Note: the PDK is modified. The flow below ran on ASAP7 with modified .lib files, in which the cells' delays, pin capacitances and power were randomly rescaled. The results are therefore not those of the original ASAP7. The other PDK files (.lef, .gds, wire RC) are unchanged.

File: src/rtl/neuron_tile_feeder_if.sv
// Fabric-side bundle for neuron_tile_feeder: vmem load, spike-data stream and
// result writeback handshakes.
interface neuron_tile_feeder_if #(
   parameter int unsigned size_data = 8,
   parameter int unsigned size_vmem = 16,
   parameter int unsigned size_tile = 4
);
   localparam int unsigned data_w = size_data * size_tile;
   localparam int unsigned vmem_w = size_vmem * size_tile;

   logic [vmem_w-1:0] vmem_in;
   logic              vmem_valid;
   logic              vmem_ready;

   logic [data_w-1:0] data_in;
   logic              data_valid;
   logic              data_ready;
   logic              data_last;

   logic [vmem_w-1:0] wb_vmem;
   logic              wb_spike;
   logic              wb_valid;
   logic              wb_ready;

   // Fabric / scheduler side
   modport master (
      output vmem_in, vmem_valid, input vmem_ready,
      output data_in, data_valid, data_last, input data_ready,
      input  wb_vmem, wb_spike, wb_valid, output wb_ready
   );

   // Feeder side
   modport slave (
      input  vmem_in, vmem_valid, output vmem_ready,
      input  data_in, data_valid, data_last, output data_ready,
      output wb_vmem, wb_spike, wb_valid, input wb_ready
   );
endinterface

File: src/rtl/neuron_tile_feeder.sv
// Sequences one neuron-tile batch: tile reset, vmem load, beat streaming with
// pauses, fixed drain window, then result writeback.
module neuron_tile_feeder #(
   parameter int unsigned size_control = 4,
   parameter int unsigned size_data    = 8,
   parameter int unsigned size_vmem    = 16,
   parameter int unsigned num_counters = 5,
   parameter int unsigned size_tile    = 4,
   parameter int unsigned drain_cycles = 2 * size_tile + 3
) (
   input  logic                            clk,
   input  logic                            reset,
   input  logic                            start,
   neuron_tile_feeder_if.slave             bus,
   output logic [size_control-1:0]         msgControl,
   output logic [size_data*size_tile-1:0]  msgData,
   output logic [size_vmem*size_tile-1:0]  msgVmem,
   input  logic [size_vmem*size_tile-1:0]  vmemOut,
   input  logic                            spikeBuffer,
   output logic                            busy,
   output logic                            trunc
);
   localparam int unsigned beat_limit = (2 ** num_counters) - 2;
   localparam int unsigned drain_w    = $clog2(drain_cycles + 1);

   // msgControl codes: bit0 run, bit1 memReady, bit2 memSD, bit3 finished
   localparam logic [size_control-1:0] ctl_off   = size_control'(4'b0000);
   localparam logic [size_control-1:0] ctl_load  = size_control'(4'b0011);
   localparam logic [size_control-1:0] ctl_pause = size_control'(4'b0001);
   localparam logic [size_control-1:0] ctl_beat  = size_control'(4'b0111);
   localparam logic [size_control-1:0] ctl_final = size_control'(4'b1111);
   localparam logic [size_control-1:0] ctl_drain = size_control'(4'b1001);

   typedef enum logic [2:0] {
      S_IDLE,
      S_TRST,
      S_LOAD,
      S_STREAM,
      S_DRAIN,
      S_WB
   } state_t;

   state_t                    state;
   logic [num_counters-1:0]   beat_cnt;
   logic [num_counters-1:0]   beat_cnt_inc;
   logic [drain_w-1:0]        drain_cnt;
   logic                      beat_accept;
   logic                      beat_final;

   assign busy           = (state != S_IDLE);
   assign bus.vmem_ready = (state == S_LOAD);
   assign bus.data_ready = (state == S_STREAM) && (beat_cnt < num_counters'(beat_limit));

   assign beat_accept  = bus.data_valid & bus.data_ready;
   assign beat_cnt_inc = beat_cnt + num_counters'(1);
   // A beat is final on data_last or when it fills the tile's beat counter
   assign beat_final   = bus.data_last | (beat_cnt_inc == num_counters'(beat_limit));

   always_ff @(posedge clk) begin
      if (reset) begin
         state        <= S_IDLE;
         msgControl   <= '0;
         msgData      <= '0;
         msgVmem      <= '0;
         beat_cnt     <= '0;
         drain_cnt    <= '0;
         trunc        <= 1'b0;
         bus.wb_valid <= 1'b0;
         bus.wb_vmem  <= '0;
         bus.wb_spike <= 1'b0;
      end else begin
         case (state)
            S_IDLE: begin
               msgControl <= ctl_off;
               if (start) state <= S_TRST;
            end
            S_TRST: begin
               beat_cnt <= '0;
               trunc    <= 1'b0;
               state    <= S_LOAD;
            end
            S_LOAD: begin
               if (bus.vmem_valid) begin
                  msgVmem    <= bus.vmem_in;
                  msgControl <= ctl_load;
                  state      <= S_STREAM;
               end
            end
            S_STREAM: begin
               if (beat_accept) begin
                  beat_cnt <= beat_cnt_inc;
                  msgData  <= bus.data_in;
                  if (beat_final) begin
                     msgControl <= ctl_final;
                     trunc      <= ~bus.data_last;
                     drain_cnt  <= '0;
                     state      <= S_DRAIN;
                  end else begin
                     msgControl <= ctl_beat;
                  end
               end else begin
                  msgControl <= ctl_pause;
               end
            end
            S_DRAIN: begin
               // First DRAIN cycle presents the finished beat; drain window follows
               msgControl <= ctl_drain;
               if (drain_cnt == drain_w'(drain_cycles)) begin
                  bus.wb_vmem  <= vmemOut;
                  bus.wb_spike <= spikeBuffer;
                  bus.wb_valid <= 1'b1;
                  state        <= S_WB;
               end else begin
                  drain_cnt <= drain_cnt + drain_w'(1);
               end
            end
            S_WB: begin
               if (bus.wb_ready) begin
                  bus.wb_valid <= 1'b0;
                  trunc        <= 1'b0;
                  msgControl   <= ctl_off;
                  state        <= S_IDLE;
               end
            end
            default: begin
               msgControl <= ctl_off;
               state      <= S_IDLE;
            end
         endcase
      end
   end
endmodule

File: src/flat_wrapper.sv
// flat-port wrapper written by rule: the top's interface ports become plain ports
module neuron_tile_feeder_flat 
#(
   parameter int unsigned size_control = 4,
   parameter int unsigned size_data    = 8,
   parameter int unsigned size_vmem    = 16,
   parameter int unsigned num_counters = 5,
   parameter int unsigned size_tile    = 4,
   parameter int unsigned drain_cycles = 2 * size_tile + 3
)
  (clk, reset, start, msgControl, msgData, msgVmem, vmemOut, spikeBuffer, busy, trunc, bus_vmem_in, bus_vmem_valid, bus_vmem_ready, bus_data_in, bus_data_valid, bus_data_last, bus_data_ready, bus_wb_vmem, bus_wb_spike, bus_wb_valid, bus_wb_ready);
  neuron_tile_feeder_if #(.size_data(size_data), .size_vmem(size_vmem), .size_tile(size_tile)) bus_i ();
  input  logic clk;
  input  logic reset;
  input  logic start;
  output logic [size_control-1:0] msgControl;
  output logic [size_data*size_tile-1:0] msgData;
  output logic [size_vmem*size_tile-1:0] msgVmem;
  input  logic [size_vmem*size_tile-1:0] vmemOut;
  input  logic spikeBuffer;
  output logic busy;
  output logic trunc;
  input wire logic [$bits(bus_i.vmem_in)-1:0] bus_vmem_in;
  input wire logic [$bits(bus_i.vmem_valid)-1:0] bus_vmem_valid;
  output wire logic [$bits(bus_i.vmem_ready)-1:0] bus_vmem_ready;
  input wire logic [$bits(bus_i.data_in)-1:0] bus_data_in;
  input wire logic [$bits(bus_i.data_valid)-1:0] bus_data_valid;
  input wire logic [$bits(bus_i.data_last)-1:0] bus_data_last;
  output wire logic [$bits(bus_i.data_ready)-1:0] bus_data_ready;
  output wire logic [$bits(bus_i.wb_vmem)-1:0] bus_wb_vmem;
  output wire logic [$bits(bus_i.wb_spike)-1:0] bus_wb_spike;
  output wire logic [$bits(bus_i.wb_valid)-1:0] bus_wb_valid;
  input wire logic [$bits(bus_i.wb_ready)-1:0] bus_wb_ready;
  assign bus_i.vmem_in = bus_vmem_in;
  assign bus_i.vmem_valid = bus_vmem_valid;
  assign bus_vmem_ready = bus_i.vmem_ready;
  assign bus_i.data_in = bus_data_in;
  assign bus_i.data_valid = bus_data_valid;
  assign bus_i.data_last = bus_data_last;
  assign bus_data_ready = bus_i.data_ready;
  assign bus_wb_vmem = bus_i.wb_vmem;
  assign bus_wb_spike = bus_i.wb_spike;
  assign bus_wb_valid = bus_i.wb_valid;
  assign bus_i.wb_ready = bus_wb_ready;
  neuron_tile_feeder #(.size_control(size_control), .size_data(size_data), .size_vmem(size_vmem), .num_counters(num_counters), .size_tile(size_tile), .drain_cycles(drain_cycles)) u_core (.clk(clk), .reset(reset), .start(start), .bus(bus_i), .msgControl(msgControl), .msgData(msgData), .msgVmem(msgVmem), .vmemOut(vmemOut), .spikeBuffer(spikeBuffer), .busy(busy), .trunc(trunc));
endmodule
File: config.mk
export PLATFORM = asap7
export DESIGN_NAME = neuron_tile_feeder_flat
export DESIGN_NICKNAME = d
export VERILOG_FILES = /design/src/rtl/neuron_tile_feeder_if.sv /design/src/rtl/neuron_tile_feeder.sv /design/src/flat_wrapper.sv
export SDC_FILE = /design/constraint.sdc
export NUM_CORES = 1
export LEC_CHECK = 0
export BC_NLDM_LIB_FILES = /design/modified/asap7sc7p5t_AO_RVT_FF_nldm_211120.lib /design/modified/asap7sc7p5t_INVBUF_RVT_FF_nldm_220122.lib /design/modified/asap7sc7p5t_OA_RVT_FF_nldm_211120.lib /design/modified/asap7sc7p5t_SIMPLE_RVT_FF_nldm_211120.lib /design/modified/asap7sc7p5t_SEQ_RVT_FF_nldm_220123.lib
export BUFFER_PORTS_ARGS = -buffer_cell BUFx3_ASAP7_75t_R
export CORE_MARGIN = 1
export CORE_UTILIZATION = 35
export CORNER = BC
export DETAILED_ROUTE_END_ITERATION = 8
export GPL_ROUTABILITY_DRIVEN = 0
export PLACE_DENSITY_LB_ADDON = 0.05
export SYNTH_ARGS = -nofsm -noshare
export SYNTH_HDL_FRONTEND = slang
export SYNTH_SLANG_ARGS = --single-unit
File: constraint.sdc
# times in ps, capacitances in fF
create_clock -name clk -period 290 [get_ports clk]
set_input_delay 29 -clock clk [delete_from_list [all_inputs] [get_ports clk]]
set_output_delay 29 -clock clk [all_outputs]
set_load 1 [all_outputs]
File: asap7_excerpts/config.mk
# From asap7/config.mk (excerpt)
# A value set with ?= is a default, which the design's own settings replace.
export DONT_USE_CELLS          = *x1p*_ASAP7* *xp*_ASAP7*
export DONT_USE_CELLS          += SDF* ICG*
export PLACE_DENSITY ?= 0.60
export MIN_ROUTING_LAYER       ?= M2
export MIN_CLK_ROUTING_LAYER   ?= M4
export MAX_ROUTING_LAYER       ?= M7
File: asap7_excerpts/tech.lef
# From asap7/lef/asap7_tech_1x_201209.lef (excerpt)
LAYER M1
  TYPE ROUTING ;
  DIRECTION VERTICAL ;
  PITCH 0.036 ;
  WIDTH 0.018 ;
END M1
LAYER M2
  TYPE ROUTING ;
  DIRECTION HORIZONTAL ;
  WIDTH 0.018 ;
  PITCH 0.045 0.036 ;
END M2
LAYER M3
  TYPE ROUTING ;
  DIRECTION VERTICAL ;
  PITCH 0.036 ;
  WIDTH 0.018 ;
END M3
LAYER M4
  TYPE ROUTING ;
  DIRECTION HORIZONTAL ;
  PITCH 0.048 ;
  WIDTH 0.024 ;
END M4
LAYER M5
  TYPE ROUTING ;
  DIRECTION VERTICAL ;
  PITCH 0.048 ;
  WIDTH 0.024 ;
END M5
LAYER M6
  TYPE ROUTING ;
  DIRECTION HORIZONTAL ;
  PITCH 0.064 ;
  WIDTH 0.032 ;
END M6
LAYER M7
  TYPE ROUTING ;
  DIRECTION VERTICAL ;
  PITCH 0.064 ;
  WIDTH 0.032 ;
  TYPE ROUTING ;
  DIRECTION VERTICAL ;
END M7
# From asap7/lef/asap7sc7p5t_28_R_1x_220121a.lef (excerpt)
SITE asap7sc7p5t
  CLASS CORE ;
  SIZE 0.054 BY 0.270 ;
END asap7sc7p5t
File: asap7_excerpts/setRC.tcl
# From asap7/setRC.tcl (excerpt)
# Resistance in kohm and capacitance in fF, per um of wire. Final timing uses extracted values instead.
set_layer_rc -layer M2 -resistance 4.62311E-02 -capacitance 1.84542E-01
set_layer_rc -layer M3 -resistance 3.63251E-02 -capacitance 1.53955E-01
set_layer_rc -layer M4 -resistance 2.03083E-02 -capacitance 1.89434E-01
set_layer_rc -layer M5 -resistance 1.93005E-02 -capacitance 1.71593E-01
set_layer_rc -layer M6 -resistance 1.18619E-02 -capacitance 1.76146E-01
set_layer_rc -layer M7 -resistance 1.25311E-02 -capacitance 1.47030E-01
set_wire_rc -signal -resistance 3.23151E-02 -capacitance 1.73323E-01
set_wire_rc -clock -resistance 5.13971E-02 -capacitance 1.44549E-01
File: asap7_excerpts/modified/cells.lib
/* Modified .lib (not the original ASAP7 values) */
/* An excerpt, not the whole library; the values are the modified ones that the flow read. It holds,
   for a selection of cell families, the type with the most instances after synthesis of the first
   run. It also covers part of the worst setup path after layout of the first run. Some of that
   path's arcs have their delay table, with only the index points near the path's slews and loads.
   The other tables are samples, cut to their first index points. All files have the units and
   conditions of the first. Everything else is left out. */
/* /design/modified/asap7sc7p5t_AO_RVT_FF_nldm_211120.lib (modified) */
library (asap7sc7p5t_AO_RVT_FF_nldm_211120) {
  delay_model : table_lookup;
  capacitive_load_unit (1,ff);
  leakage_power_unit : "1pW";
  time_unit : "1ps";
  voltage_unit : "1V";
  nom_voltage : 0.77;
  lu_table_template (delay_template_7x7_x1) {
    variable_1 : input_net_transition;
    variable_2 : total_output_net_capacitance;
  }
  cell (AO21x1_ASAP7_75t_R) {
    area : 0.08748;
    leakage_power () {
      value : 223.081;
    }
    pin (Y) {
      direction : output;
      function : "(A1 * A2) + (B)";
      timing () {
        related_pin : "A1";
        timing_sense : positive_unate;
        timing_type : combinational;
        cell_rise (delay_template_7x7_x1) {
          index_1 ("5, 10, 20");
          index_2 ("0.72, 1.44");
          values ( \
            "15.3819, 18.2195", \
            "16.4771, 19.3194", \
            "18.2905, 21.1848" \
          );
        }
      }
    }
    pin (A1) {
      direction : input;
      capacitance : 0.663409;
    }
    pin (A2) {
      direction : input;
      capacitance : 0.678565;
    }
    pin (B) {
      direction : input;
      capacitance : 0.678875;
    }
  }
}
/* /design/modified/asap7sc7p5t_INVBUF_RVT_FF_nldm_220122.lib (modified) */
library (asap7sc7p5t_INVBUF_RVT_FF_nldm_211120) {
  lu_table_template (delay_template_7x7_x1) {
    variable_1 : input_net_transition;
    variable_2 : total_output_net_capacitance;
  }
  power_lut_template (power_template_7x7_x1) {
    variable_1 : input_transition_time;
    variable_2 : total_output_net_capacitance;
  }
  cell (BUFx2_ASAP7_75t_R) {
    area : 0.0729;
    leakage_power () {
      value : 113.942;
    }
    pin (Y) {
      direction : output;
      function : "A";
    }
    pin (A) {
      direction : input;
      capacitance : 0.496256;
    }
  }
  cell (BUFx3_ASAP7_75t_R) {
    area : 0.08748;
    pin (Y) {
      direction : output;
      function : "A";
      timing () {
        related_pin : "A";
        timing_sense : positive_unate;
        timing_type : combinational;
        cell_fall (delay_template_7x7_x1) {
          index_1 ("5, 10, 20, 40, 80, 160");
          index_2 ("1.44, 2.88, 5.76, 11.52, 23.04, 46.08");
          values ( \
            "12.5406, 14.1993, 16.9972, 21.9388, 31.2873, 49.721", \
            "14.2029, 15.8628, 18.6537, 23.5973, 32.9599, 51.4019", \
            "17.3797, 19.0357, 21.8319, 26.7887, 36.1437, 54.5663", \
            "22.1006, 23.8893, 26.8095, 31.8638, 41.2632, 59.6955", \
            "28.7553, 30.6925, 33.7789, 38.9517, 48.4235, 66.8981", \
            "37.8673, 40.0106, 43.4111, 48.8679, 58.3973, 76.7449" \
          );
        }
      }
    }
    pin (A) {
      direction : input;
      capacitance : 0.596421;
    }
  }
  cell (INVx1_ASAP7_75t_R) {
    area : 0.04374;
    leakage_power () {
      value : 55.7737;
    }
    pin (Y) {
      direction : output;
      function : "!A";
      timing () {
        related_pin : "A";
        timing_sense : negative_unate;
        timing_type : combinational;
        cell_rise (delay_template_7x7_x1) {
          index_1 ("5, 10, 20");
          index_2 ("0.72, 1.44, 2.88");
          values ( \
            "4.47881, 6.18182, 9.51658", \
            "5.75337, 7.632, 10.9517", \
            "7.55712, 10.0525, 13.9846" \
          );
        }
      }
      internal_power () {
        related_pin : "A";
        rise_power (power_template_7x7_x1) {
          index_1 ("5, 10, 20");
          index_2 ("0.72, 1.44");
          values ( \
            "0.0905461, 0.0932541", \
            "0.0871804, 0.0888102", \
            "0.088356, 0.0889929" \
          );
        }
      }
    }
    pin (A) {
      direction : input;
      capacitance : 0.827296;
    }
  }
}
/* /design/modified/asap7sc7p5t_OA_RVT_FF_nldm_211120.lib (modified) */
library (asap7sc7p5t_OA_RVT_FF_nldm_211120) {
  lu_table_template (delay_template_7x7_x1) {
    variable_1 : input_net_transition;
    variable_2 : total_output_net_capacitance;
  }
  power_lut_template (power_template_7x7_x1) {
    variable_1 : input_transition_time;
    variable_2 : total_output_net_capacitance;
  }
  cell (OA211x2_ASAP7_75t_R) {
    area : 0.11664;
    leakage_power () {
      value : 168.101;
    }
    pin (Y) {
      direction : output;
      function : "(A1 * B * C) + (A2 * B * C)";
      timing () {
        related_pin : "A1";
        timing_sense : positive_unate;
        timing_type : combinational;
        cell_rise (delay_template_7x7_x1) {
          index_1 ("5, 10, 20");
          index_2 ("1.44, 2.88, 5.76");
          values ( \
            "22.65, 26.0249, 31.5989", \
            "24.3111, 27.574, 33.1748", \
            "27.5092, 30.8513, 36.431" \
          );
        }
      }
      internal_power () {
        related_pin : "C";
        when : "(!A1 * A2 * B)";
        rise_power (power_template_7x7_x1) {
          index_1 ("5, 10");
          index_2 ("1.44, 2.88");
          values ( \
            "0.178985, 0.183664", \
            "0.177325, 0.181845" \
          );
        }
      }
    }
    pin (A1) {
      direction : input;
      capacitance : 0.541166;
    }
    pin (A2) {
      direction : input;
      capacitance : 0.570419;
    }
    pin (B) {
      direction : input;
      capacitance : 0.437017;
    }
    pin (C) {
      direction : input;
      capacitance : 0.447261;
    }
  }
}
/* /design/modified/asap7sc7p5t_SIMPLE_RVT_FF_nldm_211120.lib (modified) */
library (asap7sc7p5t_SIMPLE_RVT_FF_nldm_250407) {
  lu_table_template (delay_template_7x7) {
    variable_1 : input_net_transition;
    variable_2 : total_output_net_capacitance;
  }
  cell (AND2x2_ASAP7_75t_R) {
    area : 0.08748;
    cell_leakage_power : 184.607;
    leakage_power () {
      value : 184.607;
    }
    pin (Y) {
      direction : output;
      function : "(A * B)";
      timing () {
        related_pin : "A";
        timing_sense : positive_unate;
        timing_type : combinational;
        cell_fall (delay_template_7x7) {
          index_1 ("20, 40, 80");
          index_2 ("2.88, 5.76");
          values ( \
            "25.3841, 29.8045", \
            "31.5544, 36.0711", \
            "40.3578, 45.0508" \
          );
        }
      }
      timing () {
        related_pin : "B";
        timing_sense : positive_unate;
        timing_type : combinational;
        cell_fall (delay_template_7x7) {
          index_1 ("10, 20");
          index_2 ("2.88, 5.76, 11.52");
          values ( \
            "20.4871, 24.8846, 32.9068", \
            "24.1474, 28.5642, 36.5766" \
          );
        }
      }
    }
    pin (A) {
      direction : input;
      capacitance : 0.593803;
    }
    pin (B) {
      direction : input;
      capacitance : 0.605862;
    }
  }
  cell (NAND2x1_ASAP7_75t_R) {
    area : 0.08748;
    cell_leakage_power : 130.711;
    leakage_power () {
      value : 130.711;
    }
    pin (Y) {
      direction : output;
      function : "(!A) + (!B)";
      timing () {
        related_pin : "A";
        timing_sense : negative_unate;
        timing_type : combinational;
        cell_rise (delay_template_7x7) {
          index_1 ("5, 10");
          index_2 ("0.72, 1.44, 2.88");
          values ( \
            "6.51415, 8.19605, 11.4654", \
            "7.89094, 9.58289, 12.8745" \
          );
        }
      }
    }
    pin (A) {
      direction : input;
      capacitance : 1.06819;
    }
    pin (B) {
      direction : input;
      capacitance : 1.06974;
    }
  }
  cell (NOR2x1_ASAP7_75t_R) {
    area : 0.08748;
    cell_leakage_power : 120.187;
    leakage_power () {
      value : 120.187;
    }
    pin (Y) {
      direction : output;
      function : "(!A * !B)";
      timing () {
        related_pin : "A";
        timing_sense : negative_unate;
        timing_type : combinational;
        cell_rise (delay_template_7x7) {
          index_1 ("5, 10, 20");
          index_2 ("0.72, 1.44");
          values ( \
            "5.90341, 7.54702", \
            "6.96379, 8.65986", \
            "8.3299, 10.3521" \
          );
        }
      }
    }
    pin (A) {
      direction : input;
      capacitance : 1.3618;
    }
    pin (B) {
      direction : input;
      capacitance : 1.38024;
    }
  }
  cell (OR2x2_ASAP7_75t_R) {
    area : 0.08748;
    cell_leakage_power : 208.258;
    leakage_power () {
      value : 208.258;
    }
    pin (Y) {
      direction : output;
      function : "(A) + (B)";
      timing () {
        related_pin : "A";
        timing_sense : positive_unate;
        timing_type : combinational;
        cell_rise (delay_template_7x7) {
          index_1 ("5, 10");
          index_2 ("1.44, 2.88");
          values ( \
            "14.4265, 16.8054", \
            "16.0028, 18.3755" \
          );
        }
      }
    }
    pin (A) {
      direction : input;
      capacitance : 0.545413;
    }
    pin (B) {
      direction : input;
      capacitance : 0.54344;
    }
  }
  cell (XNOR2x2_ASAP7_75t_R) {
    area : 0.16038;
    cell_leakage_power : 203.762;
    leakage_power () {
      value : 203.762;
    }
    pin (Y) {
      direction : output;
      function : "(A * B) + (!A * !B)";
      timing () {
        related_pin : "A";
        timing_sense : non_unate;
        timing_type : combinational;
        cell_rise (delay_template_7x7) {
          index_1 ("5, 10");
          index_2 ("1.44, 2.88, 5.76");
          values ( \
            "17.8324, 19.7823, 23.2832", \
            "18.826, 20.7806, 24.278" \
          );
        }
      }
    }
    pin (A) {
      direction : input;
      capacitance : 0.984838;
    }
    pin (B) {
      direction : input;
      capacitance : 0.923049;
    }
  }
}
/* /design/modified/asap7sc7p5t_SEQ_RVT_FF_nldm_220123.lib (modified) */
library (asap7sc7p5t_SEQ_RVT_FF_nldm_220123) {
  lu_table_template (delay_template_7x7) {
    variable_1 : input_net_transition;
    variable_2 : total_output_net_capacitance;
  }
  power_lut_template (passive_power_template_7x1) {
    variable_1 : input_transition_time;
  }
  cell (DFFHQNx1_ASAP7_75t_R) {
    area : 0.2916;
    leakage_power () {
      value : 302.903;
    }
    pin (QN) {
      direction : output;
      function : "IQN";
    }
    pin (CLK) {
      direction : input;
      capacitance : 0.574211;
      internal_power () {
        when : "(!D * !QN)";
        fall_power (passive_power_template_7x1) {
          index_1 ("5, 10");
          values ( \
            "0.459861, 0.456149" \
          );
        }
      }
    }
    pin (D) {
      direction : input;
      capacitance : 0.683485;
    }
    ff (IQN,IQNN) {
      clocked_on : "CLK";
      next_state : "!D";
    }
  }
  cell (DFFHQNx2_ASAP7_75t_R) {
    area : 0.30618;
    pin (QN) {
      direction : output;
      function : "IQN";
      timing () {
        related_pin : "CLK";
        timing_sense : non_unate;
        timing_type : rising_edge;
        cell_fall (delay_template_7x7) {
          index_1 ("10, 20");
          index_2 ("5.76, 11.52");
          values ( \
            "63.5147, 75.4591", \
            "66.8487, 78.7938" \
          );
        }
      }
    }
    pin (CLK) {
      direction : input;
      capacitance : 0.574155;
    }
    pin (D) {
      direction : input;
      capacitance : 0.683708;
    }
    ff (IQN,IQNN) {
      clocked_on : "CLK";
      next_state : "!D";
    }
  }
}
# results with the modified .lib
# Use of the excerpt's cells after synthesis of the first run
[synth_cell_usage] cell="INVx1" n=182 total_area_um2=7.961
[synth_cell_usage] cell="DFFHQNx1" n=179 total_area_um2=52.196
[synth_cell_usage] cell="OA211x2" n=167 total_area_um2=19.479
[synth_cell_usage] cell="AO21x1" n=77 total_area_um2=6.736
[synth_cell_usage] cell="NAND2x1" n=72 total_area_um2=6.299
[synth_cell_usage] cell="BUFx2" n=36 total_area_um2=2.624
[synth_cell_usage] cell="OR2x2" n=35 total_area_um2=3.062
[synth_cell_usage] cell="BUFx3" n=20 total_area_um2=1.750
[synth_cell_usage] cell="AND2x2" n=7 total_area_um2=0.612
[synth_cell_usage] cell="NOR2x1" n=4 total_area_um2=0.350
[synth_cell_usage] cell="XNOR2x2" n=1 total_area_um2=0.160
[synth_cell_usage] cell="other types (22)" n=63 total_area_um2=8.077
[synth_cell_usage] cell="total" n=843 total_area_um2=109.306

# Slew, load and delay along the final worst setup path of the first run
# Extracted parasitics: loads include the wires, and delays are computed at the effective capacitance, not at the whole load.
[layout_launch] kind="reg2out" launch_clock_arrival_ps=64.2
[layout_arcs] cell="DFFHQNx2" arc="CLK to QN" edge_in_out="rise to fall" wire_delay_in_ps=0.0 in_slew_ps=14.0 load_cap_fF=7.24 arc_delay_ps=67.7
[layout_arcs] cell="AND2x2" arc="A to Y" edge_in_out="fall to fall" wire_delay_in_ps=0.4 in_slew_ps=40.5 load_cap_fF=2.91 arc_delay_ps=31.7
[layout_arcs] cell="AND2x2" arc="B to Y" edge_in_out="fall to fall" wire_delay_in_ps=0.1 in_slew_ps=13.5 load_cap_fF=3.63 arc_delay_ps=22.7
[layout_arcs] cell="BUFx3" arc="A to Y" edge_in_out="fall to fall" wire_delay_in_ps=0.3 in_slew_ps=15.6 load_cap_fF=24.40 arc_delay_ps=33.6
[layout_arcs] cell="BUFx3" arc="A to Y" edge_in_out="fall to fall" wire_delay_in_ps=3.5 in_slew_ps=49.8 load_cap_fF=1.20 arc_delay_ps=23.4
[layout_capture] t_arrival_ps=247.7 required_ps=261.0 setup_slack_ps=13.3

# results with the modified .lib
==> results of run 1 <==
-- how the worst max path moves through the flow --
stage                              from  slack [ps]                endpoint  cells past startpoint
global placement        u_core.state[0]          35      u_core.beat_cnt[3]                      6
detailed placement      u_core.state[0]          33      u_core.beat_cnt[3]                      6
finish                  u_core.state[2]          13          bus_vmem_ready                      4
floorplan           u_core.drain_cnt[0]          68  u_core.bus.wb_vmem[18]                      8
global route            u_core.state[2]           2          bus_vmem_ready                      4
CTS                     u_core.state[2]           3          bus_vmem_ready                      4
-- layer usage --
| metal | routed length (µm) | vias to the layer above | track usage |
|---|---|---|---|
| M1 | - | 4030 | - |
| M2 | 1129 | 4919 | 0.1910 |
| M3 | 1377 | 559 | 0.1735 |
| M4 | 257 | 207 | 0.03923 |
| M5 | 189 | 0 | 0.04141 |
| M6 | 0 | 0 | 0 |
| M7 | 0 | - | 0 |
-- power by group --
part,leakage [nW],total [mW],internal (mW),switching (mW)
clock,6.85,0.792,0.436,0.355
combinational,129,0.507,0.279,0.228
sequential,59.4,0.676,0.651,0.0244
total,195,1.97,1.37,0.607
-- area by class of cell --
class / instances / area (µm²)
clock inverters: 2 / 0.1458
multi-input cells: 412 / 42.49
inverters: 183 / 8.034
well taps: 130 / 3.791
repair buffers: 682 / 55.39
clock buffers: 30 / 5.438
fillers: 1644 / 141.4
flip-flops and latches: 179 / 52.23
-- critical path, cell delays in order, from the launching register on --
cell and delay (ps):
DFFHQNx2 68, AND2x2 32, AND2x2 23, BUFx3 34
BUFx3 23
-- cells in the final DEF, fill, tap and decap left out, types with 3 or more instances in the layout --
cell type  netlist  final
DFFHQNx1       179    177
INVx2            1      3
OR2x2           35     35
OR3x1           10      9
AOI21x1          6      6
AND2x2           7      7
AO21x1          77     77
BUFx6f           1      8
NAND2x1         72     72
AND3x1           5      5
BUFx10           0     21
BUFx2           36    325
NOR2x1           4      4
OA21x2           9      9
OAI21x1          5      5
BUFx3           20    356
OA211x2        167    167
INVx1          182    181
-- logic make-up after synthesis --
group / after synthesis
and+or+nand+nor: 140
xor gates and xnor gates: 1
AOI/OAI and AO/OA: 271
DFF: 179
buffers and inverters: 252
-- repair_timing --
item | CTS | global route
setup endpoints to repair | 0 | 1
hold buffers | 260 | 65
setup buffers | 0 | 0
resized for setup | 0 | 2
endpoints found under the hold margin | 168 | 33
-- metrics by stage --
step | std cells | hold slack [ps] | area [µm²] | setup slack [ps]
after floorplan | 843 | 41.82 | 109.3 | 68.31
after global placement | 1261 | 47.44 | 138.2 | 34.54
after detailed placement | 1261 | 47.47 | 138.2 | 33.43
after CTS | 1553 | -15.51 | 162.7 | 3.249
after global routing | 1618 | 0.3986 | 167.5 | 1.691
final | 1618 | 4.495 | 167.5 | 13.31
-- flip-flops by register name (all words and copies together), names as in the netlist --
signal	flops
u_core.bus.wb_vmem	64
u_core.msgVmem	64
u_core.msgData	32
u_core.beat_cnt	5
u_core.drain_cnt	4
u_core.msgControl	4
u_core.state	3
u_core.bus.wb_spike	1
u_core.bus.wb_valid	1
u_core.trunc	1
==> out/qor.yml, run 1 <==
run_status:
  status: "completed"
floorplanning:
  fp.dieH_um: 19.67
  die_area_um2: 387.0
  io-pin-count: 338
  initial_utilization: 0.3538
  core_um2: 309.0
  num_rows: 65
  dieWidth_um: 19.67
placement:
  dp_hpwl_um: 2006
  numPortBuffers: 337
sta:
  rsz0062_at_grt: "false"
  setup_viol: 0
  worst_slew_pin_slew_ps: 145.4
  max_slew_margin: 0.5457
  min_period_ps: 276.7
  setup_tns_ps: 0
  finalCritPeriodShare: 0.9541
  maxSlewViolCount: 0
  clock_skew_ps: 4.876
  hold_viol_final: 0
  timing.fmax_mhz: 3614
clock_network:
  cts-buffers-inserted: 17
  clk_latency_ps: 64
  cts_max_path_buffers: 2
  cts.reportedPaths.clkPinSlew_ps: 14
  clock_sinks: 179
  htree_levels: 4
  cts_root_buffer: "BUFx4"
  cts_tree: "done"
synthesis:
  synth-compound-area-share: 0.2709
  synth_comb_area_leader: "compound AO/OA/AOI/OAI gates"
  ys_ff_latch: 179
  post-synth-top-area-cell: "DFFHQNx1"
  synth_fa_ha_area_frac: 0
  synth.most_common_cell: "INVx1"
  netlist_area_um2: 109.3
  synthTopCellsByArea: "DFFHQNx1, OA211x2, INVx1, AO21x1, NAND2x1"
  synth_xor_area_frac: 0.001467
  synth_simple_gate_area_frac: 0.1159
  async_reset_ff_frac: 0
  yosysUniqueCellTypes: 33
  yosys_warnings: 1
  synth_top_area_frac: 0.4775
  synthTopCellsByCount: "INVx1, DFFHQNx1, OA211x2"
  syn_nets: 1011
  ys_seq_area_frac: 0.4775
  postSynthAreaPerCell_um2: 0.1297
  ys_dominant_reg_cell: "DFFHQNx1"
  synthCells: 843
setup_path:
  crit_type: "flop to output port"
  critPathRequiredTime_ps: 261
  cp-start-kind: "flop"
  r2r_start: "u_core.drain_cnt[0]"
  crit_arrival_ps: 248
  timing.reg2reg.setup_slack_ps: 27
  cp_max_fo: 27
  worstRegToRegCells: 6
  regToRegEndpoint: "u_core.bus.wb_vmem[12]"
  cp-end-kind: "output port"
global_route:
  grt_overflow_total: 0
  grt_pass1_vias: 9261
  track_usage: 0.09059
  grt_pass1_wl_um: 4517
  grt_max_degree: 80
layout:
  synthToLayoutAreaGrowth_pct: 53.25
  antenna_cells: 0
  nNetsFinal: 1643
  final_util: 0.5422
  layout-drive-gt1-share: 0.6351
pwr:
  power_density_nw_per_um2: 11780
  power.leakage_nw: 195.0
  power.total_mw: 1.974
  ir_drop_uv: 5227
routing:
  first_pass_iters: 4
  drtAntennaViolNets: 0
  vias_per_cell: 6.004
  post_drt_wl_per_cell_um: 1.825
  first_iter_violations: 193
  drc: 0
  wl_um: 2953
  num_vias: 9715
min_path:
  hold_depth: 4
  hp-class: "input pin to flop"
  hold_end: "u_core.msgControl[0]"
  hold_start: "bus_wb_ready"
job:
  maxCapViolations: 0
Power figures use the tool's default switching activity.
==> run 2: changes to the inputs <==
==> constraint.sdc (replaced) <==
# times in ps, capacitances in fF
create_clock -name clk -period 240 [get_ports clk]
set_input_delay 24 -clock clk [delete_from_list [all_inputs] [get_ports clk]]
set_output_delay 24 -clock clk [all_outputs]
set_load 1 [all_outputs]
# results with the modified .lib
==> run 2 against run 1 <==
  * Power grew 27%
  * Worst hold slack lost 0.34 ps
  * Sequential power grew 20%
  * Critical path type unchanged
  * Final area grew 2.1%
  * Register-to-register slack lost 12 ps
  * Via count grew 2.4%
  * Sequential share of layout area shrank 0.64 points
  * Non-clock buffer count grew 31
==> out/qor.yml, run 2 (synthesis results as in run 1) <==
setup_path:
  cp_cell_sequence: "AND2x2, AND2x4, BUFx3"  # was AND2x2, AND2x2, BUFx3, BUFx3
  cp_num_buf_inv: 1  # was 2
  cp_max_fo: 25  # was 27
  cp-start-kind: "flop"  # unchanged
  critPathRequiredTime_ps: 216  # was 261 ps
  cp-end-kind: "output port"  # unchanged
  max_stage_delay_ps: 52  # was 68 ps
  cp.depth: 3  # was 4
  crit_arrival_ps: 202  # was 248 ps
  crit_type: "flop to output port"  # unchanged
  worstRegToRegCells: 6  # unchanged
  crit_path_top_delay_cell: "DFFHQNx1"  # was DFFHQNx2
  crit_family: "simple AND/OR/NAND/NOR gates"  # was flip-flops
sta:
  worst_slew_pin_slew_ps: 104.1  # was 145.4 ps
  maxSlewViolCount: 0  # unchanged
  clock_skew_ps: 4.229  # was 4.876 ps
  setup_viol: 0  # unchanged
  finalCritPeriodShare: 0.9411
  hold_viol_final: 0  # unchanged
  rsz0062_at_grt: "false"  # unchanged
  max_slew_margin: 0.6748  # was 0.5457
  min_period_ps: 225.9
  timing.fmax_mhz: 4427
  setup_tns_ps: 0  # unchanged
  setup_ws_ps: 14.13  # was 13.31 ps
floorplanning:
  io-pin-count: 338  # unchanged
  dieWidth_um: 19.67  # unchanged
  core_um2: 309.0  # unchanged
  num_rows: 65  # unchanged
  initial_utilization: 0.3538  # unchanged
  fp.dieH_um: 19.67  # unchanged
  die_area_um2: 387.0  # unchanged
global_route:
  track_usage: 0.09123  # was 0.09059
  grt_pass1_wl_um: 4538  # was 4517 µm
  grt_pass1_vias: 9462  # was 9261
  grt_max_degree: 44  # was 80
  grt_overflow_total: 0  # unchanged
layout:
  final_cell_mix: "BUFx3, BUFx2, INVx1"  # unchanged
  layout.cells.most_common: "BUFx3"  # unchanged
  top_regs: "u_core.bus.wb_vmem: 64 flops, u_core.msgVmem: 64 flops, u_core.msgData: 32 flops"  # unchanged
  layout-drive-gt1-share: 0.6425  # was 0.6351
  fin_area_um2: 171.0  # was 167.5 µm²
  antenna_cells: 0  # unchanged
  synthToLayoutAreaGrowth_pct: 56.44  # was 53.25%
  nNetsFinal: 1674  # was 1643
routing:
  drtAntennaViolNets: 0  # unchanged
  post_drt_wl_per_cell_um: 1.802  # was 1.825 µm
  wl_m3_um: 1422  # was 1377 µm
  wl_m2_um: 1113  # was 1129 µm
  first_pass_iters: 4  # unchanged
  first_iter_violations: 230  # was 193
  num_vias: 9945  # was 9715
  m4WireLength_um: 257  # unchanged
  vias_per_cell: 6.031  # was 6.004
  drc: 0  # unchanged
  wl_um: 2972  # was 2953 µm
clock_network:
  cts_tree: "done"  # unchanged
  clock_sinks: 179  # unchanged
  cts_root_buffer: "BUFx4"  # unchanged
  cts_max_path_buffers: 2  # unchanged
  cts.reportedPaths.clkPinSlew_ps: 15  # was 14 ps
  cts-buffers-inserted: 17  # unchanged
  clk_latency_ps: 63  # was 64 ps
  htree_levels: 4  # unchanged
placement:
  dpl_cell_area_um2: 139.5  # was 138.2 µm²
  numPortBuffers: 337  # unchanged
  preCtsSetupSlack_ps: 12.44  # was 33.43 ps
  dp_hpwl_um: 2033  # was 2006 µm
pwr:
  power_density_nw_per_um2: 14610  # was 11780 nW/µm²
  power.leakage_nw: 199.9  # was 195.0 nW
  ir_drop_uv: 5874  # was 5227 µV
min_path:
  hp-class: "input pin to flop"  # unchanged
  hold_depth: 4  # unchanged
job:
  maxCapViolations: 0  # unchanged
run_status:
  status: "completed"  # unchanged
run 2: changes by cell type in the layout (fill, tap and decap cells not counted):
| cell | previous run | this run |
|---|---|---|
| BUFx2 | 325 | 343 |
| INVx2 | 3 | 9 |
| BUFx10 | 21 | 16 |
| BUFx6f | 8 | 13 |
| BUFx24 | 1 | 5 |
| INVx4 | 1 | 3 |
| AND2x2 | 7 | 6 |
| AND2x4 | 0 | 1 |
| BUFx3 | 356 | 357 |
| DFFHQNx1 | 177 | 178 |
| DFFHQNx2 | 2 | 1 |
| INVx1 | 181 | 180 |
| INVx5 | 0 | 1 |
run 2: worst min-delay path, stage by stage:
cell,delay (ps)
BUFx2,11
BUFx3,11
BUFx2,12
OA211x2,24
run 2: final cells by class:
| type | instances | area, µm² |
|---|---|---|
| Fill cell | 1624 | 138.0 |
| Timing Repair Buffer | 713 | 58.13 |
| Sequential cell | 179 | 52.21 |
| Multi-Input combinational cell | 412 | 42.54 |
| Inverter | 183 | 8.048 |
| Clock buffer | 22 | 5.555 |
| Tap cell | 130 | 3.791 |
| Clock inverter | 10 | 0.7144 |
run 2: stage by stage:
step / utilization / power (mW) / hold WS (ps) / cells
floorplan: - / 1.162 / 36.82 / 843
global placement: 0.4517 / 1.360 / 42.48 / 1273
detailed placement: 0.4517 / 1.360 / 42.66 / 1273
CTS: 0.5346 / 2.496 / -21.62 / 1569
global route: 0.5535 / 2.585 / 0.05079 / 1649
finish: 0.5535 / 2.499 / 4.151 / 1649
run 2: repair_timing:
item / 4_1_cts / 5_1_grt
hold buffers: 263 / 80
setup buffers: 2 / 0
gates resized for setup: 3 / 0
endpoints found under the hold margin: 168 / 49
setup endpoints to repair: 1 / 0
run 2: final timing paths:
| path | start | endpoint | slack, ps |
|---|---|---|---|
| worst min register to register | u_core.msgControl[2] | u_core.msgControl[2] | 60 |
| worst max register to register | u_core.drain_cnt[1] | u_core.bus.wb_vmem[42] | 15 |
| worst min-delay path | bus_vmem_in[7] | u_core.msgVmem[7] | 4 |
| worst max-delay path | u_core.state[0] | bus_vmem_ready | 14 |
run 2: layer usage:
layer  vias to the layer above  track usage  part of all wire
M7                           -            0                 0
M6                           0            0                 0
M5                           0      0.03560             0.060
M4                         208      0.03953             0.086
M3                         555       0.1822              0.48
M2                        5090       0.1886              0.37
M1                        4092            -                 -
run 2: power by group:
group | total [mW] | leakage (nW) | switching, mW | internal (mW)
Sequential | 0.811 | 59.3 | 0.0244 | 0.786
Combinational | 0.635 | 133 | 0.286 | 0.349
Clock | 1.05 | 8.00 | 0.474 | 0.579
==> run 3: changes to the inputs <==
--- a/config.mk
+++ b/config.mk
@@ -8,7 +8,7 @@
 export BC_NLDM_LIB_FILES = /design/modified/asap7sc7p5t_AO_RVT_FF_nldm_211120.lib /design/modified/asap7sc7p5t_INVBUF_RVT_FF_nldm_220122.lib /design/modified/asap7sc7p5t_OA_RVT_FF_nldm_211120.lib /design/modified/asap7sc7p5t_SIMPLE_RVT_FF_nldm_211120.lib /design/modified/asap7sc7p5t_SEQ_RVT_FF_nldm_220123.lib
 export BUFFER_PORTS_ARGS = -buffer_cell BUFx3_ASAP7_75t_R
 export CORE_MARGIN = 1
-export CORE_UTILIZATION = 35
+export CORE_UTILIZATION = 45
 export CORNER = BC
 export DETAILED_ROUTE_END_ITERATION = 8
 export GPL_ROUTABILITY_DRIVEN = 0
# results with the modified .lib
==> run 3 against run 2 <==
  * Global-route usage up 1.9 points
  * Die area down 20%
  * Maximum frequency down 2.0%
  * Highest routed layer unchanged
  * Utilization up 15 points
  * Combinational power about the same
==> out/qor.yml, run 3 (synthesis results as in run 1) <==
run_status:
  status: "completed"  # unchanged
setup_path:
  cp_max_fo: 26  # was 25
  crit_arrival_ps: 206  # was 202 ps
  cp-start-kind: "flop"  # unchanged
  crit_type: "flop to output port"  # unchanged
  worstRegToRegCells: 7  # was 6
  r2r_start: "u_core.state[2]"  # was u_core.drain_cnt[1]
  timing.reg2reg.setup_slack_ps: 13  # was 15 ps
  critPathRequiredTime_ps: 216  # about the same
  cp-end-kind: "output port"  # unchanged
  regToRegEndpoint: "u_core.bus.wb_vmem[57]"  # was u_core.bus.wb_vmem[42]
clock_network:
  clk_latency_ps: 63  # about the same
  clock_sinks: 179  # unchanged
  htree_levels: 4  # unchanged
  cts-buffers-inserted: 17  # unchanged
  cts.reportedPaths.clkPinSlew_ps: 19  # was 15 ps
  cts_max_path_buffers: 2  # unchanged
  cts_root_buffer: "BUFx4"  # unchanged
  cts_tree: "done"  # unchanged
routing:
  num_vias: 9941  # was 9945
  first_iter_violations: 201  # was 230
  post_drt_wl_per_cell_um: 1.794  # was 1.802 µm
  wl_um: 2903  # was 2972 µm
  drc: 0  # unchanged
  drtAntennaViolNets: 0  # unchanged
  first_pass_iters: 4  # unchanged
  vias_per_cell: 6.144  # was 6.031
floorplanning:
  fp.dieH_um: 17.59  # was 19.67 µm
  die_area_um2: 309.2  # was 387.0 µm²
  initial_utilization: 0.4567  # was 0.3538
  core_um2: 239.3  # was 309.0 µm²
  num_rows: 57  # was 65
  dieWidth_um: 17.59  # was 19.67 µm
  io-pin-count: 338  # unchanged
pwr:
  power.leakage_nw: 197.6  # was 199.9 nW
  power.total_mw: 2.334  # was 2.499 mW
  switchingPower_mw: 0.8224  # was 0.7848 mW
  combPwrFrac: 0.273  # was 0.254
  clkPwrFrac: 0.380  # was 0.422
  power_density_nw_per_um2: 13830  # was 14610 nW/µm²
  p_int_mw: 1.511  # was 1.714 mW
  ir_drop_uv: 5535  # was 5874 µV
  power_frac_seq: 0.347  # was 0.324
  p_sw_frac: 0.3524  # was 0.3141
placement:
  numPortBuffers: 337  # unchanged
  dp_hpwl_um: 1923  # was 2033 µm
  placed_cells_incl_taps: 1257  # was 1273
  dpl_cell_area_um2: 139.0  # was 139.5 µm²
  preCtsSetupSlack_ps: 5.689  # was 12.44 ps
sta:
  worst_slew_pin_slew_ps: 92.72  # was 104.1 ps
  whs_ps: 2.626  # was 4.151 ps
  min_period_ps: 230.4  # was 225.9 ps
  timing.fmax_mhz: 4340  # was 4427 MHz
  max_slew_margin: 0.7102  # was 0.6748
  rsz0062_at_grt: "false"  # unchanged
  setup_ws_ps: 9.564  # was 14.13 ps
  maxSlewViolCount: 0  # unchanged
  clock_skew_ps: 5.300  # was 4.229 ps
  finalCritPeriodShare: 0.9602  # was 0.9411
  setup_viol: 0  # unchanged
  setup_tns_ps: 0  # unchanged
  hold_viol_final: 0  # unchanged
global_route:
  grt_overflow_total: 0  # unchanged
  grt_max_degree: 62  # was 44
  grt_pass1_vias: 9508  # was 9462
  track_usage: 0.1098  # was 0.09123
  grt_pass1_wl_um: 4447  # was 4538 µm
min_path:
  hold_end: "u_core.msgData[18]"  # was u_core.msgVmem[7]
  hold_start: "bus_data_in[18]"  # was bus_vmem_in[7]
  hp-class: "input pin to flop"  # unchanged
  hold_depth: 4  # unchanged
layout:
  antenna_cells: 0  # unchanged
  top_regs: "u_core.bus.wb_vmem: 64 flops, u_core.msgVmem: 64 flops, u_core.msgData: 32 flops"  # unchanged
  final_util: 0.7051  # was 0.5535
  layout-drive-gt1-share: 0.6390  # was 0.6425
  fillers: 1202  # was 1624
  synthToLayoutAreaGrowth_pct: 54.40  # was 56.44%
  nNetsFinal: 1659  # was 1674
  final_cell_mix: "BUFx3, BUFx2, INVx1"  # unchanged
  stdcell_count: 1618  # was 1649
  layout.cells.most_common: "BUFx3"  # unchanged
  fin_area_um2: 168.8  # was 171.0 µm²
job:
  maxCapViolations: 0  # unchanged
==> run 3: cell types whose count changed in the layout (fill, tap and decap cells not counted), moves of 2 or more <==
| cell | delta |
|---|---|
| INVx5 | +2 |
| CKINVDCx5p33 | +3 |
| BUFx24 | -5 |
| INVx2 | -7 |
| BUFx3 | +6 |
| BUFx6f | -2 |
| BUFx2 | -17 |
==> run 3: metal layers <==
| metal | global-route usage | up-vias | routed length [µm] |
|---|---|---|---|
| M7 | 0 | - | 0 |
| M6 | 0 | 0 | 0 |
| M1 | - | 4062 | - |
| M4 | 0.03798 | 219 | 296 |
| M3 | 0.2143 | 622 | 1365 |
| M5 | 0.05086 | 0 | 193 |
| M2 | 0.2375 | 5038 | 1047 |
==> run 3: worst max path at each step <==
stage	cells after the start	startpoint	to	slack, ps
final	4	u_core.state[2]	bus_vmem_ready	10
after global routing	4	u_core.state[2]	bus_vmem_ready	0.6
after CTS	4	u_core.state[2]	bus_vmem_ready	0.9
after detailed placement	6	u_core.state[1]	u_core.beat_cnt[3]	6
after global placement	6	u_core.state[1]	u_core.beat_cnt[3]	9
after floorplan	8	u_core.drain_cnt[0]	u_core.bus.wb_vmem[18]	18
==> run 3: repair_timing <==
action                                 4_1_cts  5_1_grt
resized for setup                            4        2
pin swaps                                    0        0
hold buffers                               259       67
setup buffers                                3        0
setup endpoints to repair                    1        1
endpoints found under the hold margin      168       34
==> run 3: layout make-up <==
cell class | instances | area (µm²) | share of cell area
flip-flops and latches | 179 | 52.23 | 0.3095
repair buffers | 698 | 57.12 | 0.3385
clock buffers | 20 | 3.630 | 0.02151
multi-input cells | 412 | 42.54 | 0.2521
inverters | 183 | 8.034 | 0.04760
well taps | 114 | 3.324 | 0.01970
clock inverters | 12 | 1.881 | 0.01114
==> run 3: critical path: stages (launching register included) <==
cell,delay (ps)
DFFHQNx2,53
AND2x2,26
AND2x4,22
BUFx12f,18
BUFx3,18
==> run 3: power groups by stage <==
stage          Clock [mW]  Sequential (mW)  Combinational (mW)
2_1_floorplan           0            0.832               0.330
3_3_place_gp            0            0.838               0.515
3_5_place_dp            0            0.838               0.516
4_1_cts             0.900            0.810               0.609
5_1_grt             0.930            0.811               0.667
6_report            0.888            0.809               0.637
